### src/rtl/uart_boot_pkg.sv
// Shared definitions for the UART boot loader: the frame header, the FSM
// state encodings and the default timing and size parameters.
package uart_boot_pkg;

    // First byte of every boot frame.
    localparam logic [7:0] HEADER = 8'hA5;

    // 100 MHz clock at 115200 baud.
    localparam int DEFAULT_CLK_DIV = 868;

    // Largest image accepted, in 32-bit words.
    localparam int DEFAULT_MAX_WORDS = 1024;

    // Frame-level loader states.
    typedef enum logic [2:0] {
        S_IDLE   = 3'd0,
        S_CNT_LO = 3'd1,
        S_CNT_HI = 3'd2,
        S_DATA   = 3'd3,
        S_CSUM   = 3'd4,
        S_DONE   = 3'd5,
        S_ERROR  = 3'd6
    } boot_state_t;

    // Byte receiver states.
    typedef enum logic [1:0] {
        RX_IDLE  = 2'd0,
        RX_START = 2'd1,
        RX_DATA  = 2'd2,
        RX_STOP  = 2'd3
    } rx_state_t;

    // True while a frame is in progress. Only these states observe
    // framing errors and the inter-byte timeout.
    function automatic logic in_frame(boot_state_t s);
        return (s == S_CNT_LO) || (s == S_CNT_HI) || (s == S_DATA) || (s == S_CSUM);
    endfunction

endpackage

### src/rtl/uart_rx_byte.sv
// 8N1 UART byte receiver with a two-flop input synchronizer.
//
// Output handshake: byte_valid is a one-cycle strobe with byte_data
// stable in the same cycle; there is no ready, so the consumer must take
// the byte on the strobe. frame_err is a one-cycle strobe raised instead
// of byte_valid when the stop bit samples low. The two never coincide.
module uart_rx_byte
    import uart_boot_pkg::*;
#(
    parameter int CLK_DIV = DEFAULT_CLK_DIV
) (
    input  logic       clk,
    input  logic       rst,
    input  logic       rx,
    output logic       byte_valid,
    output logic [7:0] byte_data,
    output logic       frame_err
);

    localparam int CW = (CLK_DIV > 2) ? $clog2(CLK_DIV) : 1;
    localparam logic [CW-1:0] HALF_LAST = CW'(CLK_DIV / 2 - 1);
    localparam logic [CW-1:0] FULL_LAST = CW'(CLK_DIV - 1);

    logic            rx_meta_q;
    logic            rx_sync_q;
    logic            rx_prev_q;
    rx_state_t       state_q;
    logic [CW-1:0]   cnt_q;
    logic [2:0]      bit_idx_q;
    logic [7:0]      shift_q;
    logic            byte_valid_q;
    logic [7:0]      byte_data_q;
    logic            frame_err_q;

    assign byte_valid = byte_valid_q;
    assign byte_data  = byte_data_q;
    assign frame_err  = frame_err_q;

    // Synchronize the line and keep one extra stage for falling-edge detection;
    // everything resets to the idle-high level so reset never looks like a start bit.
    always_ff @(posedge clk) begin
        if (rst) begin
            rx_meta_q <= 1'b1;
            rx_sync_q <= 1'b1;
            rx_prev_q <= 1'b1;
        end else begin
            rx_meta_q <= rx;
            rx_sync_q <= rx_meta_q;
            rx_prev_q <= rx_sync_q;
        end
    end

    // Bit-timing FSM: start re-check at half a bit, then one sample per bit period.
    always_ff @(posedge clk) begin
        if (rst) begin
            state_q      <= RX_IDLE;
            cnt_q        <= '0;
            bit_idx_q    <= '0;
            shift_q      <= '0;
            byte_valid_q <= 1'b0;
            byte_data_q  <= '0;
            frame_err_q  <= 1'b0;
        end else begin
            byte_valid_q <= 1'b0;
            frame_err_q  <= 1'b0;
            case (state_q)
                RX_IDLE: begin
                    cnt_q <= '0;
                    if (rx_prev_q && !rx_sync_q) begin
                        state_q <= RX_START;
                    end
                end
                RX_START: begin
                    if (cnt_q == HALF_LAST) begin
                        cnt_q <= '0;
                        // A line already back high was a glitch, not a start bit.
                        if (!rx_sync_q) begin
                            state_q   <= RX_DATA;
                            bit_idx_q <= '0;
                        end else begin
                            state_q <= RX_IDLE;
                        end
                    end else begin
                        cnt_q <= cnt_q + 1'b1;
                    end
                end
                RX_DATA: begin
                    if (cnt_q == FULL_LAST) begin
                        cnt_q   <= '0;
                        shift_q <= {rx_sync_q, shift_q[7:1]};
                        if (bit_idx_q == 3'd7) begin
                            state_q <= RX_STOP;
                        end else begin
                            bit_idx_q <= bit_idx_q + 1'b1;
                        end
                    end else begin
                        cnt_q <= cnt_q + 1'b1;
                    end
                end
                RX_STOP: begin
                    if (cnt_q == FULL_LAST) begin
                        cnt_q   <= '0;
                        state_q <= RX_IDLE;
                        if (rx_sync_q) begin
                            byte_valid_q <= 1'b1;
                            byte_data_q  <= shift_q;
                        end else begin
                            frame_err_q <= 1'b1;
                        end
                    end else begin
                        cnt_q <= cnt_q + 1'b1;
                    end
                end
                default: state_q <= RX_IDLE;
            endcase
        end
    end

endmodule

### src/rtl/uart_boot_loader.sv
// UART boot loader: receives a framed program image over an 8N1 line,
// writes it word by word into instruction memory, verifies an XOR checksum
// and releases the CPU from reset only after a fully good load.
module uart_boot_loader
    import uart_boot_pkg::*;
#(
    parameter int CLK_DIV        = DEFAULT_CLK_DIV,
    parameter int MAX_WORDS      = DEFAULT_MAX_WORDS,
    parameter int TIMEOUT_CYCLES = 10_000_000
) (
    input  logic        clk,
    input  logic        rst,
    input  logic        ser_rx,
    output logic        ins_mem_wenb,
    output logic [31:0] ins_mem_waddr,
    output logic [31:0] ins_mem_wdata,
    output logic        cpu_resetn,
    output logic        done,
    output logic        error
);

    localparam int TW = $clog2(TIMEOUT_CYCLES + 1);
    localparam logic [TW-1:0] TMO_LAST = TW'(TIMEOUT_CYCLES - 1);
    localparam logic [15:0]   MAX_N    = 16'(MAX_WORDS);

    logic        byte_valid;
    logic [7:0]  byte_data;
    logic        frame_err;

    boot_state_t state_q;
    logic [7:0]  cnt_lo_q;
    logic [15:0] n_q;
    logic [15:0] idx_q;
    logic [1:0]  byte_cnt_q;
    logic [31:0] shift_q;
    logic [7:0]  csum_q;
    logic [TW-1:0] tmo_q;
    logic        wenb_q;
    logic [31:0] waddr_q;
    logic [31:0] wdata_q;
    logic        cpu_resetn_q;
    logic        done_q;
    logic        error_q;

    logic [15:0] count_w;
    logic [31:0] word_w;
    logic        timed_out;

    uart_rx_byte #(
        .CLK_DIV (CLK_DIV)
    ) u_rx (
        .clk        (clk),
        .rst        (rst),
        .rx         (ser_rx),
        .byte_valid (byte_valid),
        .byte_data  (byte_data),
        .frame_err  (frame_err)
    );

    // Candidate word count and word, formed from the byte arriving this cycle.
    assign count_w   = {byte_data, cnt_lo_q};
    assign word_w    = {byte_data, shift_q[31:8]};
    assign timed_out = (tmo_q == TMO_LAST) && !byte_valid;

    assign ins_mem_wenb  = wenb_q;
    assign ins_mem_waddr = waddr_q;
    assign ins_mem_wdata = wdata_q;
    assign cpu_resetn    = cpu_resetn_q;
    assign done          = done_q;
    assign error         = error_q;

    // Frame FSM with registered outputs and the inter-byte timeout counter.
    always_ff @(posedge clk) begin
        if (rst) begin
            state_q      <= S_IDLE;
            cnt_lo_q     <= '0;
            n_q          <= '0;
            idx_q        <= '0;
            byte_cnt_q   <= '0;
            shift_q      <= '0;
            csum_q       <= '0;
            tmo_q        <= '0;
            wenb_q       <= 1'b0;
            waddr_q      <= '0;
            wdata_q      <= '0;
            cpu_resetn_q <= 1'b0;
            done_q       <= 1'b0;
            error_q      <= 1'b0;
        end else begin
            wenb_q <= 1'b0;

            // The gap counter runs only inside a frame and restarts on each byte.
            if (byte_valid || !in_frame(state_q)) begin
                tmo_q <= '0;
            end else begin
                tmo_q <= tmo_q + 1'b1;
            end

            if (in_frame(state_q) && (frame_err || timed_out)) begin
                state_q <= S_ERROR;
                error_q <= 1'b1;
            end else begin
                case (state_q)
                    S_IDLE: begin
                        if (byte_valid && (byte_data == HEADER)) begin
                            state_q    <= S_CNT_LO;
                            idx_q      <= '0;
                            csum_q     <= '0;
                            byte_cnt_q <= '0;
                        end
                    end
                    S_CNT_LO: begin
                        if (byte_valid) begin
                            cnt_lo_q <= byte_data;
                            state_q  <= S_CNT_HI;
                        end
                    end
                    S_CNT_HI: begin
                        if (byte_valid) begin
                            if ((count_w != 16'd0) && (count_w <= MAX_N)) begin
                                n_q     <= count_w;
                                state_q <= S_DATA;
                            end else begin
                                state_q <= S_ERROR;
                                error_q <= 1'b1;
                            end
                        end
                    end
                    S_DATA: begin
                        if (byte_valid) begin
                            csum_q     <= csum_q ^ byte_data;
                            shift_q    <= word_w;
                            byte_cnt_q <= byte_cnt_q + 1'b1;
                            // Fourth byte completes a little-endian word: issue its write.
                            if (byte_cnt_q == 2'd3) begin
                                wenb_q  <= 1'b1;
                                waddr_q <= {14'd0, idx_q, 2'b00};
                                wdata_q <= word_w;
                                idx_q   <= idx_q + 16'd1;
                                if ((idx_q + 16'd1) == n_q) begin
                                    state_q <= S_CSUM;
                                end
                            end
                        end
                    end
                    S_CSUM: begin
                        if (byte_valid) begin
                            if (byte_data == csum_q) begin
                                state_q      <= S_DONE;
                                done_q       <= 1'b1;
                                cpu_resetn_q <= 1'b1;
                            end else begin
                                state_q <= S_ERROR;
                                error_q <= 1'b1;
                            end
                        end
                    end
                    S_DONE: begin
                        // Terminal until reset; the line is ignored.
                    end
                    S_ERROR: begin
                        if (byte_valid && (byte_data == HEADER)) begin
                            state_q    <= S_CNT_LO;
                            error_q    <= 1'b0;
                            idx_q      <= '0;
                            csum_q     <= '0;
                            byte_cnt_q <= '0;
                        end
                    end
                    default: begin
                        state_q <= S_ERROR;
                        error_q <= 1'b1;
                    end
                endcase
            end
        end
    end

endmodule
### config.mk
export PLATFORM = asap7
export DESIGN_NAME = uart_boot_loader
export DESIGN_NICKNAME = d
export VERILOG_FILES = /design/src/rtl/uart_boot_pkg.sv /design/src/rtl/uart_rx_byte.sv /design/src/rtl/uart_boot_loader.sv
export SDC_FILE = /design/constraint.sdc
export NUM_CORES = 1
export LEC_CHECK = 0
export ABC_AREA = 1
export BUFFER_PORTS_ARGS = -buffer_cell BUFx3_ASAP7_75t_R
export CORE_MARGIN = 1
export CORE_UTILIZATION = 40
export CORNER = TC
export CTS_CLUSTER_DIAMETER = 5
export DETAILED_ROUTE_END_ITERATION = 16
export SYNTH_ARGS = -nofsm -noshare
export SYNTH_HDL_FRONTEND = slang
export SYNTH_SLANG_ARGS = --single-unit
### constraint.sdc
# times in ps, capacitances in fF
create_clock -name clk -period 390 [get_ports clk]
set_clock_uncertainty 15 [all_clocks]
set_input_delay 19.5 -clock clk [delete_from_list [all_inputs] [get_ports clk]]
set_output_delay 19.5 -clock clk [all_outputs]
set_load 5 [all_outputs]
# [Word-level counts from Yosys, hierarchy flattened]
# Index checks and enable logic that the tools add are counted.
[totals] regBits=196 in_bits=3 out_inout_bits=68
[op_classes] addsub=5 magnitude_cmp=1 n_eq_ne=43 muxes=46 bitwise_logic=7 n_reduce_logical=39
[op_table] cell="2-to-1 mux 16 bit" count=3
[op_table] cell="2-to-1 mux 3 bit" count=13
[op_table] cell="one-hot mux 16 bit (2 select lines)" count=1
[op_table] cell="one-hot mux 10 bit (3 select lines)" count=1
[op_table] cell="inequality test 2 x 1 -> 1 bit (second input constant)" count=13
[op_table] cell="adder 24 x 1 -> 24 bit (second input constant)" count=1
[op_table] cell="== test 24 bit (second input constant)" count=1
[op_table] cell="inequality test 3 x 1 -> 1 bit (second input constant)" count=7
[op_table] cell="2-to-1 mux 10 bit" count=2
[op_table] cell="2-to-1 mux 2 bit" count=9
[op_table] cell="one-hot mux 3 bit (6 select lines)" count=1
[op_table] cell="adder 16 x 1 -> 16 bit (second input constant)" count=1
[op_table] cell="== test 16 bit" count=1
[op_table] cell="<= comparator 16 x 11 -> 1 bit (second input constant)" count=1
[op_table] cell="2-to-1 mux 8 bit" count=2
[op_table] cell="one-hot mux 8 bit (2 select lines)" count=1
[op_table] cell="AND reduction 4 bit" count=4
[op_table] cell="AND reduction 8 bit" count=2
[op_table] cell="nonzero test 16 bit" count=1
[op_table] cell="AND reduction 5 bit" count=3
[op_table] cell="== test 3 bit (second input constant)" count=4
[op_table] cell="adder 10 x 1 -> 10 bit (second input constant)" count=1
[op_table] cell="== test 10 bit (second input constant)" count=1
[op_table] cell="== test 10 x 9 -> 1 bit (second input constant)" count=1
[op_table] cell="other kinds (29)" count=66

# [Depth between registers and ports, before layout]
# Gate-level depths: netlist of the first run.
[logic_depth] ltp_word=7 depth_mapped=14 depth_no_buf=14

# [Hierarchy]
# A second synthesis of the first run with hierarchy kept.
[unflattened] cells_unflattened=1156 area_unflattened_um2=145.815
[modules_own_cells] module="uart_boot_loader" n_inst=1 cells_per_inst=940 area_per_inst_um2=117.034 seq_area_each_um2=44.323
[modules_own_cells] module="uart_rx_byte" n_inst=1 cells_per_inst=216 area_per_inst_um2=28.781 seq_area_each_um2=10.498

# [Worst setup path after synthesis of the first run]
# No wires, ideal clock.
[synth_path] path_kind="register -> register" from="register idx_q[0]" to="register state_q[2]" arrival_ps=327.4 path_slack_ps=26.1 path_stages_with_launch=13 path_buffers=0 period_less_slack_ps=363.9 cell_sequence="DFFHQNx1 -> NOR2x2 -> NAND2x2 -> NOR2x1 -> XOR2x2 -> XOR2x2 -> NAND2x1 -> NOR2x1 -> NAND2x1 -> NOR2x1 -> AOI21x1 -> OAI21x1 -> AOI21x1"
[synth_via] elab_chain_len=4
[synth_lines] item="from (decl)" line="uart_boot_loader.sv:33" text="logic [15:0] idx_q;"
[synth_lines] item="from (signal assigned)" line="uart_boot_loader.sv:139" text="idx_q <= idx_q + 16'd1;"
[synth_lines] item="adder 16 x 1 -> 16 bit" line="uart_boot_loader.sv:140" text="if ((idx_q + 16'd1) == n_q) begin"
[synth_lines] item="== test 16 bit" line="uart_boot_loader.sv:140"
[synth_lines] item="inequality test 3 x 1 -> 1 bit (no source line)"
[synth_lines] item="AND reduction 8 bit (no source line)"
[synth_lines] item="to (signal assigned)" line="uart_boot_loader.sv:141" text="state_q <= S_CSUM;"
[synth_lines] item="to (signal assigned)" line="uart_boot_loader.sv:149" text="state_q <= S_DONE;"
[synth_lines] item="to (signal assigned)" line="uart_boot_loader.sv:153" text="state_q <= S_ERROR;"
[synth_lines] item="to (decl)" line="uart_boot_loader.sv:30" text="boot_state_t state_q;"
# No other way between the ends.
# A chain may end at the register's enable or synchronous reset.

# [Worst setup path in the final report of the first run]
[layout_path] from="register tmo_q[1]" to="register tmo_q[15]"
[layout_via] elab_chain_len=1
[layout_lines] item="from (decl)" line="uart_boot_loader.sv:37" text="logic [TW-1:0] tmo_q;"
[layout_lines] item="from (signal assigned)" line="uart_boot_loader.sv:96" text="tmo_q <= tmo_q + 1'b1;"
[layout_lines] item="adder 24 x 1 -> 24 bit" line="uart_boot_loader.sv:96"
# No other way between the ends.

==> metrics.txt, run 1 <==
row cnt=68; Critical Path Start Type=register; Setup WS post-layout=about 15 ps; ys flop type=DFFHQNx1; DR vias/cell=approximately 6.5; # clock sinks=about 190; setup_tns=0 ps; CTS tree=built; top-count cell post-synth=INVx1; Cell variety after synth=38; CP Class=reg -> reg; relative slew slack=a little over half; FMAX=around 2700 MHz; Layout Nets=1185; global-route track usage on M2=between 10% and 20%; maxcap violations=0; CTS HTree Levels=4; Placed Instances=between 1000 and 1500; Syn Area/Cell=roughly 0.12 um^2; M3 usage=between 10% and 20%; Die Span Y=20.6 um; Longest Clk Path Bufs=2; Yosys top cell by area=DFFHQNx1; # diodes=0; Post-DP HPWL=1660 um; reg2reg end=tmo_q[15]; drt drc=0; Area Overhead vs Synth=10.2%; core footprint=340 um^2; RSZ-0062 raised after global routing=false; Reg-to-Reg Start=tmo_q[1]; dpl cell area=between 100 and 150 um^2; final setup fails=0; non-filler cells, final=between 1000 and 1500; mapped cell area=about 140 um^2; required time of the critical path=446 ps; Tmin final=375 ps; worst hold slack=~7.4 ps; Mapped Cells=1114; count of state elements after synthesis=approximately 190; dominant cells by area after synthesis=DFFHQNx1 40%, NAND2x1 11%, OA211x2 7.6%; slew at the pin closest to its max-slew limit=between 100 and 150 ps; Root Buffer=BUFx4; synth cell count leaders=206 x INVx1, 188 x DFFHQNx1, 167 x NAND2x1; hold path depth=5; CP arrival=431 ps; Min-Delay Path Class=in -> reg; first-pass GRT wire length=3770 um; status=finished, final reports clean; Iter 0 DRT Violations=180; hold path start=rst; GRT overflow=0; hold endpoint=u_rx.rx_sync_q; R2R Setup Slk=15 ps; vias in the first global route=about 8100; peak fanout along the critical path=4; Crit. Startpoint=tmo_q[1]; Die ar.=roughly 420 um^2; total power=between 1 and 1.5 mW; routed wire length per instance=about 1.7 um; YS warnings=1; post-synth top area share=39.6%; PD cells=between 9000 and 10000 mW/mm^2; IO Port Bufs=54; Hold Vio Cnt, Final=0; crit end category=register; final antenna-violating net count=0; final cycle utilization of the critical path=between 90 and 100%; Initial DRT Pass Iterations=4; Global Route Usage Sum=between 6 and 7%; share of cells above drive strength 1=a little over a quarter; Top-Level Pins=between 70 and 80; largest net degree at the start of global routing=60; Die Width=20.6 um; Peak VDD IR=~3.2 mV; Leak Pwr=about 160 nW; layer carrying the most global-route usage=M2; GP Congestion=between 0.5 and 0.6; CTS Buf Count=17; Seq/Total Area, Yosys=39.6%; Finished Core Util=between 40% and 50%; initial core utilization=40.7%; Final Instance Area=152 um^2; ys async rst share=0%; Place WS=between 10 and 15 ps; # fillers=roughly 1700; Slew Viols, Final=0; Worst-Skew Late Latency=just under 90 ps; vias after detailed routing=between 8000 and 9000; R2R depth=14; M4 usage=under 10%; Clock transition at path regs=between 20 and 25 ps; DRT Wirelength=2280 um
## power breakdown
part / leakage (nW) / switching, mW / internal (mW) / total [mW]
Combinational: 105 / 0.152 / 0.0941 / 0.246
Clock: 9.05 / 0.244 / 0.281 / 0.525
Sequential: 41.1 / 0.0229 / 0.607 / 0.630
## cells by family after synthesis
kind of cell	count (synthesis)	share of synthesized area, %
buffers and inverters	287	11.7
other	1	0.0316
and+or+nand+nor	367	25.4
DFF	188	39.6
AOI/OAI and AO/OA	243	20.0
xor gates and xnor gates	28	3.26
## critical path, cell delays in order, from the launching register on
cell and delay (ps):
DFFHQNx1 66, NOR2x2 19, AND2x4 23, NAND2x2 15, NOR2x2 16, NAND2x2 18
NOR2x1 17, NAND2x1 24, NOR2x1 24, NAND2x2 23, INVx2 15, NAND2x2 17
NOR2x2 17, NAND2x1 18, AND3x2 30
## per-layer routing
layer | wire [um] | part of all wire (%) | vias up
M5 | 43 | 1.9 | 0
M2 | 1040 | 46 | 4662
M7 | 0 | 0 | -
M3 | 1080 | 47 | 250
M1 | - | - | 3655
M6 | 0 | 0 | 0
M4 | 116 | 5.1 | 56
## state kept, by name (all words and copies together), names as in the netlist, 10 cells and up
name           count
ins_mem_waddr     16
shift_q           24
tmo_q             24
ins_mem_wdata     32
u_rx.cnt_q        10
n_q               16
idx_q             16
## repair_timing
item | CTS | global route
hold buffers | 8 | 0
setup buffers | 0 | 3
hold endpoints to repair | 19 | 0
gates resized for setup | 0 | 2
setup endpoints to repair | 0 | 17
## worst max-delay path by stage
| stage | endpoint | slack [ps] | depth (start not counted) |
|---|---|---|---|
| floorplan | state_q[2] | 26 | 12 |
| global placement | ins_mem_wdata[6] | 18 | 12 |
| detailed placement | ins_mem_wdata[5] | 13 | 12 |
| CTS | ins_mem_wdata[5] | 12 | 12 |
| global route | tmo_q[15] | 1 | 14 |
| finish | tmo_q[15] | 15 | 14 |
## cell usage in the layout (no fill, tap or decap), drive strengths merged
master / netlist / layout
INV: 214 / 224
DFFHQN: 188 / 188
NAND2: 179 / 179
BUF: 73 / 128
OA211: 90 / 90
NOR2: 68 / 68
AOI21: 63 / 63
AND3: 49 / 49
OAI21: 33 / 33
AO21: 28 / 28
XOR2: 23 / 23
OA21: 22 / 22
NAND3: 16 / 16
TIELO: 1 / 16
OR3: 14 / 14
AND2: 14 / 14
AND4: 11 / 11
OR4: 6 / 6
XNOR2: 5 / 5
AOI211: 5 / 5
AND5: 3 / 3
NOR3: 3 / 3
OR5: 2 / 2
OR2: 2 / 2
AOI221: 1 / 1
AOI22: 1 / 1
CKINVDC: 0 / 1
## area by class of cell
class	instances	area [um^2]	area share, %
multi-input combinational	638	67.3	44.1
sequential	188	54.8	36.0
timing repair buffer	107	9.83	6.44
inverter	214	9.52	6.24
clock buffer	21	4.80	3.15
tap	136	3.97	2.60
clock inverter	11	1.53	1.00
tie	16	0.700	0.459
Note: power is estimated with default switching activity, not from simulation.
==> run 2: changes to the inputs <==
--- a/config.mk
+++ b/config.mk
@@ -10,6 +10,7 @@
 export CORE_MARGIN = 1
 export CORE_UTILIZATION = 40
 export CORNER = TC
+export CTS_BUF_LIST = BUFx16f_ASAP7_75t_R
 export CTS_CLUSTER_DIAMETER = 5
 export DETAILED_ROUTE_END_ITERATION = 16
 export SYNTH_ARGS = -nofsm -noshare
==> run 2 against run 1 <==
Non-clock buffer count fell by 3. Final cell count down 0.23%. Highest routed layer unchanged. Via count rose by 0.23%.
==> metrics.txt, run 2 (same netlist as run 1, synthesis figures left out) <==
maxcap violations=0; relative slew slack=a little over half; CTS HTree Levels=4; Tmin final=about 380 ps; Area Overhead vs Synth=11.3%; Die Span Y=20.6 um; CTS tree=built; status=finished, final reports clean; share of cells above drive strength 1=a little over a quarter; chain of cells forming the critical path=NOR2x2 -> AND2x4 -> NAND2x2 -> NOR2x2 -> NAND2x2 -> OA21x2 -> NAND2x2 -> INVx2 -> NAND2x2 -> BUFx6f -> NAND2x1 -> OA211x2; CP most frequent cell=NAND2x2; Die ar.=424 um^2; vias in the first global route=just over 8000; initial core utilization=roughly two fifths; Slew Viols, Final=0; Longest Clk Path Bufs=2; IO Port Bufs=54; required time of the critical path=approximately 420 ps; Clock transition at path regs=16 ps; Global Route Usage Sum=~6.7%; routed wire length per instance=1.72 um; DRT Wirelength=approximately 2300 um; drt drc=0; PD cells=slightly below 10000 mW/mm^2; Iter 0 DRT Violations=~210; crit end category=register; CP max stage cell=DFFHQNx1; slew at the pin closest to its max-slew limit=~150 ps; Worst-Skew Late Latency=around 63 ps; GRT overflow=0; Final Instance Area=between 150 and 200 um^2; first-pass GRT wire length=about 3800 um; final antenna-violating net count=0; Max stage delay on crit path=~64 ps; Root Buffer=BUFx16f; # fillers=about 1700; Post-DP HPWL=1660 um; # diodes=0; final cycle utilization of the critical path=around 97%; Peak VDD IR=between 4 and 5 mV; GP Congestion=around 0.55; vias after detailed routing=about 8600; # clock sinks=188; largest net degree at the start of global routing=60; Initial DRT Pass Iterations=3; most common cell after layout, fill and taps aside=INVx1; final setup fails=0; row cnt=68; Top-Level Pins=just over 70; Min-Delay Path Class=in -> reg; Layout Nets=about 1200; Critical Path Start Type=register; Die Width=just over 20 um; core footprint=approximately 340 um^2; DR vias/cell=around 6.5; register area=54.8 um^2; most frequent cells in the layout=205 x INVx1, 188 x DFFHQNx1, 167 x NAND2x1; Hold Vio Cnt, Final=0; CP Class=reg -> reg; CTS Buf Count=17; Leak Pwr=158 nW; multi-input logic area=approximately 67 um^2; dpl cell area=roughly 150 um^2; FMAX=~2700 MHz; peak fanout along the critical path=33; Finished Core Util=roughly 45%; CP arrival=just over 400 ps; max reg flops=32
run 2: changes by cell type in the layout (fill, tap and decap cells not counted):
cell,change
BUFx16f,+20
BUFx10,-16
BUFx2,-3
BUFx24,-3
BUFx4,-1
BUFx4f,-1
INVx2,+1
run 2: stage by stage:
step	hold WS (ps)	TNS, ps	power [mW]	setup WS [ps]	instances
6_report	7.88	0	1.52	13.6	1328
5_1_grt	5.40	-0.657	1.56	-0.657	1328
4_1_cts	2.61	0	1.53	14.8	1325
3_5_place_dp	29.7	0	0.899	12.8	1288
3_3_place_gp	29.7	0	0.898	18.3	1288
2_1_floorplan	14.6	0	0.873	26.1	1129
run 2: cell type report:
class	count	share of cell area [%]
Multi-Input combinational cell	638	43.7
Timing Repair Buffer	104	6.24
Inverter	214	6.18
Tie cell	16	0.455
Sequential cell	188	35.6
Clock buffer	20	4.17
Tap cell	136	2.58
Clock inverter	12	1.03
run 2: final timing paths:
check | from | end | slack [ps] | depth (start not counted)
worst min-delay path | rst | cnt_lo_q[6] | 8 | 4
worst max-delay path | tmo_q[1] | ins_mem_wdata[23] | 14 | 12
worst min register to register | u_rx.rx_meta_q | u_rx.rx_sync_q | 31 | 1
worst max register to register | tmo_q[1] | ins_mem_wdata[23] | 14 | 12
run 2: critical path, delay by kind of cell (launching register included):
family,cells,cell delay (ps)
buffers and inverters,2,47
AND/OR/NAND/NOR,8,147
AO/OA/AOI/OAI,2,67
flip-flops,1,64
run 2: routing by layer:
layer | global-route usage, % | routed length [um]
M2 | 16.4 | 1050
M3 | 12.8 | 1080
M4 | 1.84 | 113
M5 | 1.54 | 42
M6 | 0 | 0
M7 | 0 | 0
run 2: report_power, final:
part,internal (mW),switching (mW),total (mW)
logic,0.0937,0.152,0.246
registers,0.613,0.0229,0.635
clock network,0.372,0.266,0.638
run 2: what timing repair did:
item                                    4_1_cts  5_1_grt
endpoints found under the setup margin        0       20
setup buffers                                 0        3
gates resized for setup                       0        2
hold buffers                                  5        0
endpoints found under the hold margin        17        0
==> run 3: changes to the inputs <==
--- a/config.mk
+++ b/config.mk
@@ -13,6 +13,7 @@
 export CTS_BUF_LIST = BUFx16f_ASAP7_75t_R
 export CTS_CLUSTER_DIAMETER = 5
 export DETAILED_ROUTE_END_ITERATION = 16
+export MAX_ROUTING_LAYER = M5
 export SYNTH_ARGS = -nofsm -noshare
 export SYNTH_HDL_FRONTEND = slang
 export SYNTH_SLANG_ARGS = --single-unit
==> run 3 against run 2 <==
Die area is the same. Hold slack better by 0.10 ps. Wire length rose by 0.39%. Setup slack got worse by 0.62 ps. Global-route usage rose by 2.0 points. Total power fell by 5.0%. Non-clock buffer count shrank 1. Cell area decreased by 0.80%. First-iteration DRC count down 9.8%. Register-to-register slack hardly changed. Sequential power about the same. Critical path type unchanged. Critical endpoint is now ins_mem_wdata[25]. Largest cell class unchanged. Highest routed layer unchanged.
==> metrics.txt, run 3 (same netlist as run 1, synthesis figures left out) <==
status=finished, final reports clean; vias in the first global route=about 8100; final cycle utilization of the critical path=~97%; total power=approximately 1.4 mW; Root Buffer=BUFx16f; worst hold slack=7.98 ps; Min-Delay Path Class=in -> reg; FMAX=between 2000 and 3000 MHz; largest net degree at the start of global routing=60; Die Width=between 20 and 25 um; Leak Pwr=~160 nW; share of cells above drive strength 1=between 20% and 30%; final antenna-violating net count=0; CP Class=reg -> reg; GRT overflow=0; CTS tree=built; dpl cell area=~150 um^2; most common cell after layout, fill and taps aside=INVx1; max reg flops=32; most frequent cells in the layout=206 x INVx1, 188 x DFFHQNx1, 167 x NAND2x1; crit end category=register; Worst-Skew Late Latency=65 ps; peak fanout along the critical path=33; non-filler cells, final=between 1000 and 1500; routed wire length per instance=approximately 1.7 um; first-pass GRT wire length=3780 um; Hold Vio Cnt, Final=0; DRT Wirelength=around 2300 um; Post-DP HPWL=~1700 um; CTS Buf Count=17; vias after detailed routing=approximately 8500; Final Instance Area=about 150 um^2; GP Congestion=0.604; initial core utilization=40.7%; Slew Viols, Final=0; PD cells=about 9400 mW/mm^2; # diodes=0; Die ar.=about 420 um^2; core footprint=between 300 and 400 um^2; Clock transition at path regs=~13 ps; maxcap violations=0; Placed Instances=around 1300; Critical Path Start Type=register; Iter 0 DRT Violations=a little under 200; final setup fails=0; drt drc=0; required time of the critical path=422 ps; Area Overhead vs Synth=10.4%; Tmin final=377 ps; relative slew slack=~53%; Layout Nets=roughly 1200; CTS HTree Levels=4; Initial DRT Pass Iterations=4; DR vias/cell=6.41; Longest Clk Path Bufs=2; Finished Core Util=between 40 and 50%; IO Port Bufs=54; Peak VDD IR=around 5.0 mV; CP arrival=between 400 and 500 ps; # clock sinks=between 150 and 200; Global Route Usage Sum=8.70%; Die Span Y=20.6 um; row cnt=68; slew at the pin closest to its max-slew limit=between 100 and 150 ps; Top-Level Pins=just over 70
==> run 3: cell types whose count changed in the layout (fill, tap and decap cells not counted), sizes merged <==
cell | before | now
BUF | 124 | 120
INV | 225 | 228
==> run 3: timing repair <==
action,4_1_cts,5_1_grt
endpoints found under the hold margin,17,0
hold buffers,5,0
setup endpoints to repair,0,5
setup buffers,0,2
resized for setup,0,1
==> run 3: final timing paths <==
| path | start | end | slack (ps) | depth (start not counted) |
|---|---|---|---|---|
| max | tmo_q[0] | ins_mem_wdata[25] | 13 | 12 |
| min | rst | idx_q[0] | 8 | 4 |
| max reg2reg | tmo_q[0] | ins_mem_wdata[25] | 13 | 12 |
| min reg2reg | u_rx.rx_meta_q | u_rx.rx_sync_q | 31 | 1 |
==> run 3: cell type report <==
class | count | area (um^2)
clock buffers | 17 | 5.45
flip-flops and latches | 188 | 54.8
tie cells | 16 | 0.700
multi-input cells | 638 | 67.3
inverters | 214 | 9.52
repair buffers | 103 | 9.49
fillers | 1774 | 187
clock inverters | 15 | 1.44
well taps | 136 | 3.97
==> run 3: report_power, final <==
part	switching (mW)	internal, mW
logic	0.152	0.0937
clock network	0.247	0.315
registers	0.0226	0.613
total	0.421	1.02
==> run 3: critical path, stage by stage (launching register included) <==
cell      delay [ps]
DFFHQNx1          65
NOR2x2            21
AND2x4            24
NAND2x2           15
NOR2x2            16
NAND2x2           18
OA21x2            39
NAND2x2           19
INVx2             16
NAND2x2           16
BUFx6f            31
NAND2x1           20
OA211x2           29
==> run 3: through the flow <==
stage	setup TNS [ps]	setup WS (ps)
after global routing	-1.23	-1.23
final	0	13.0
after CTS	0	12.3
after floorplan	0	26.1
after global placement	0	18.2
after detailed placement	0	13.4
==> run 3: metal layers <==
| metal | global-route usage, % | wire length [um] | up-vias |
|---|---|---|---|
| M1 | - | - | 3648 |
| M2 | 16.3 | 1070 | 4590 |
| M3 | 12.8 | 1080 | 209 |
| M4 | 1.71 | 97 | 59 |
| M5 | 1.77 | 47 | 0 |
| M6 | - | 0 | 0 |
| M7 | - | 0 | - |
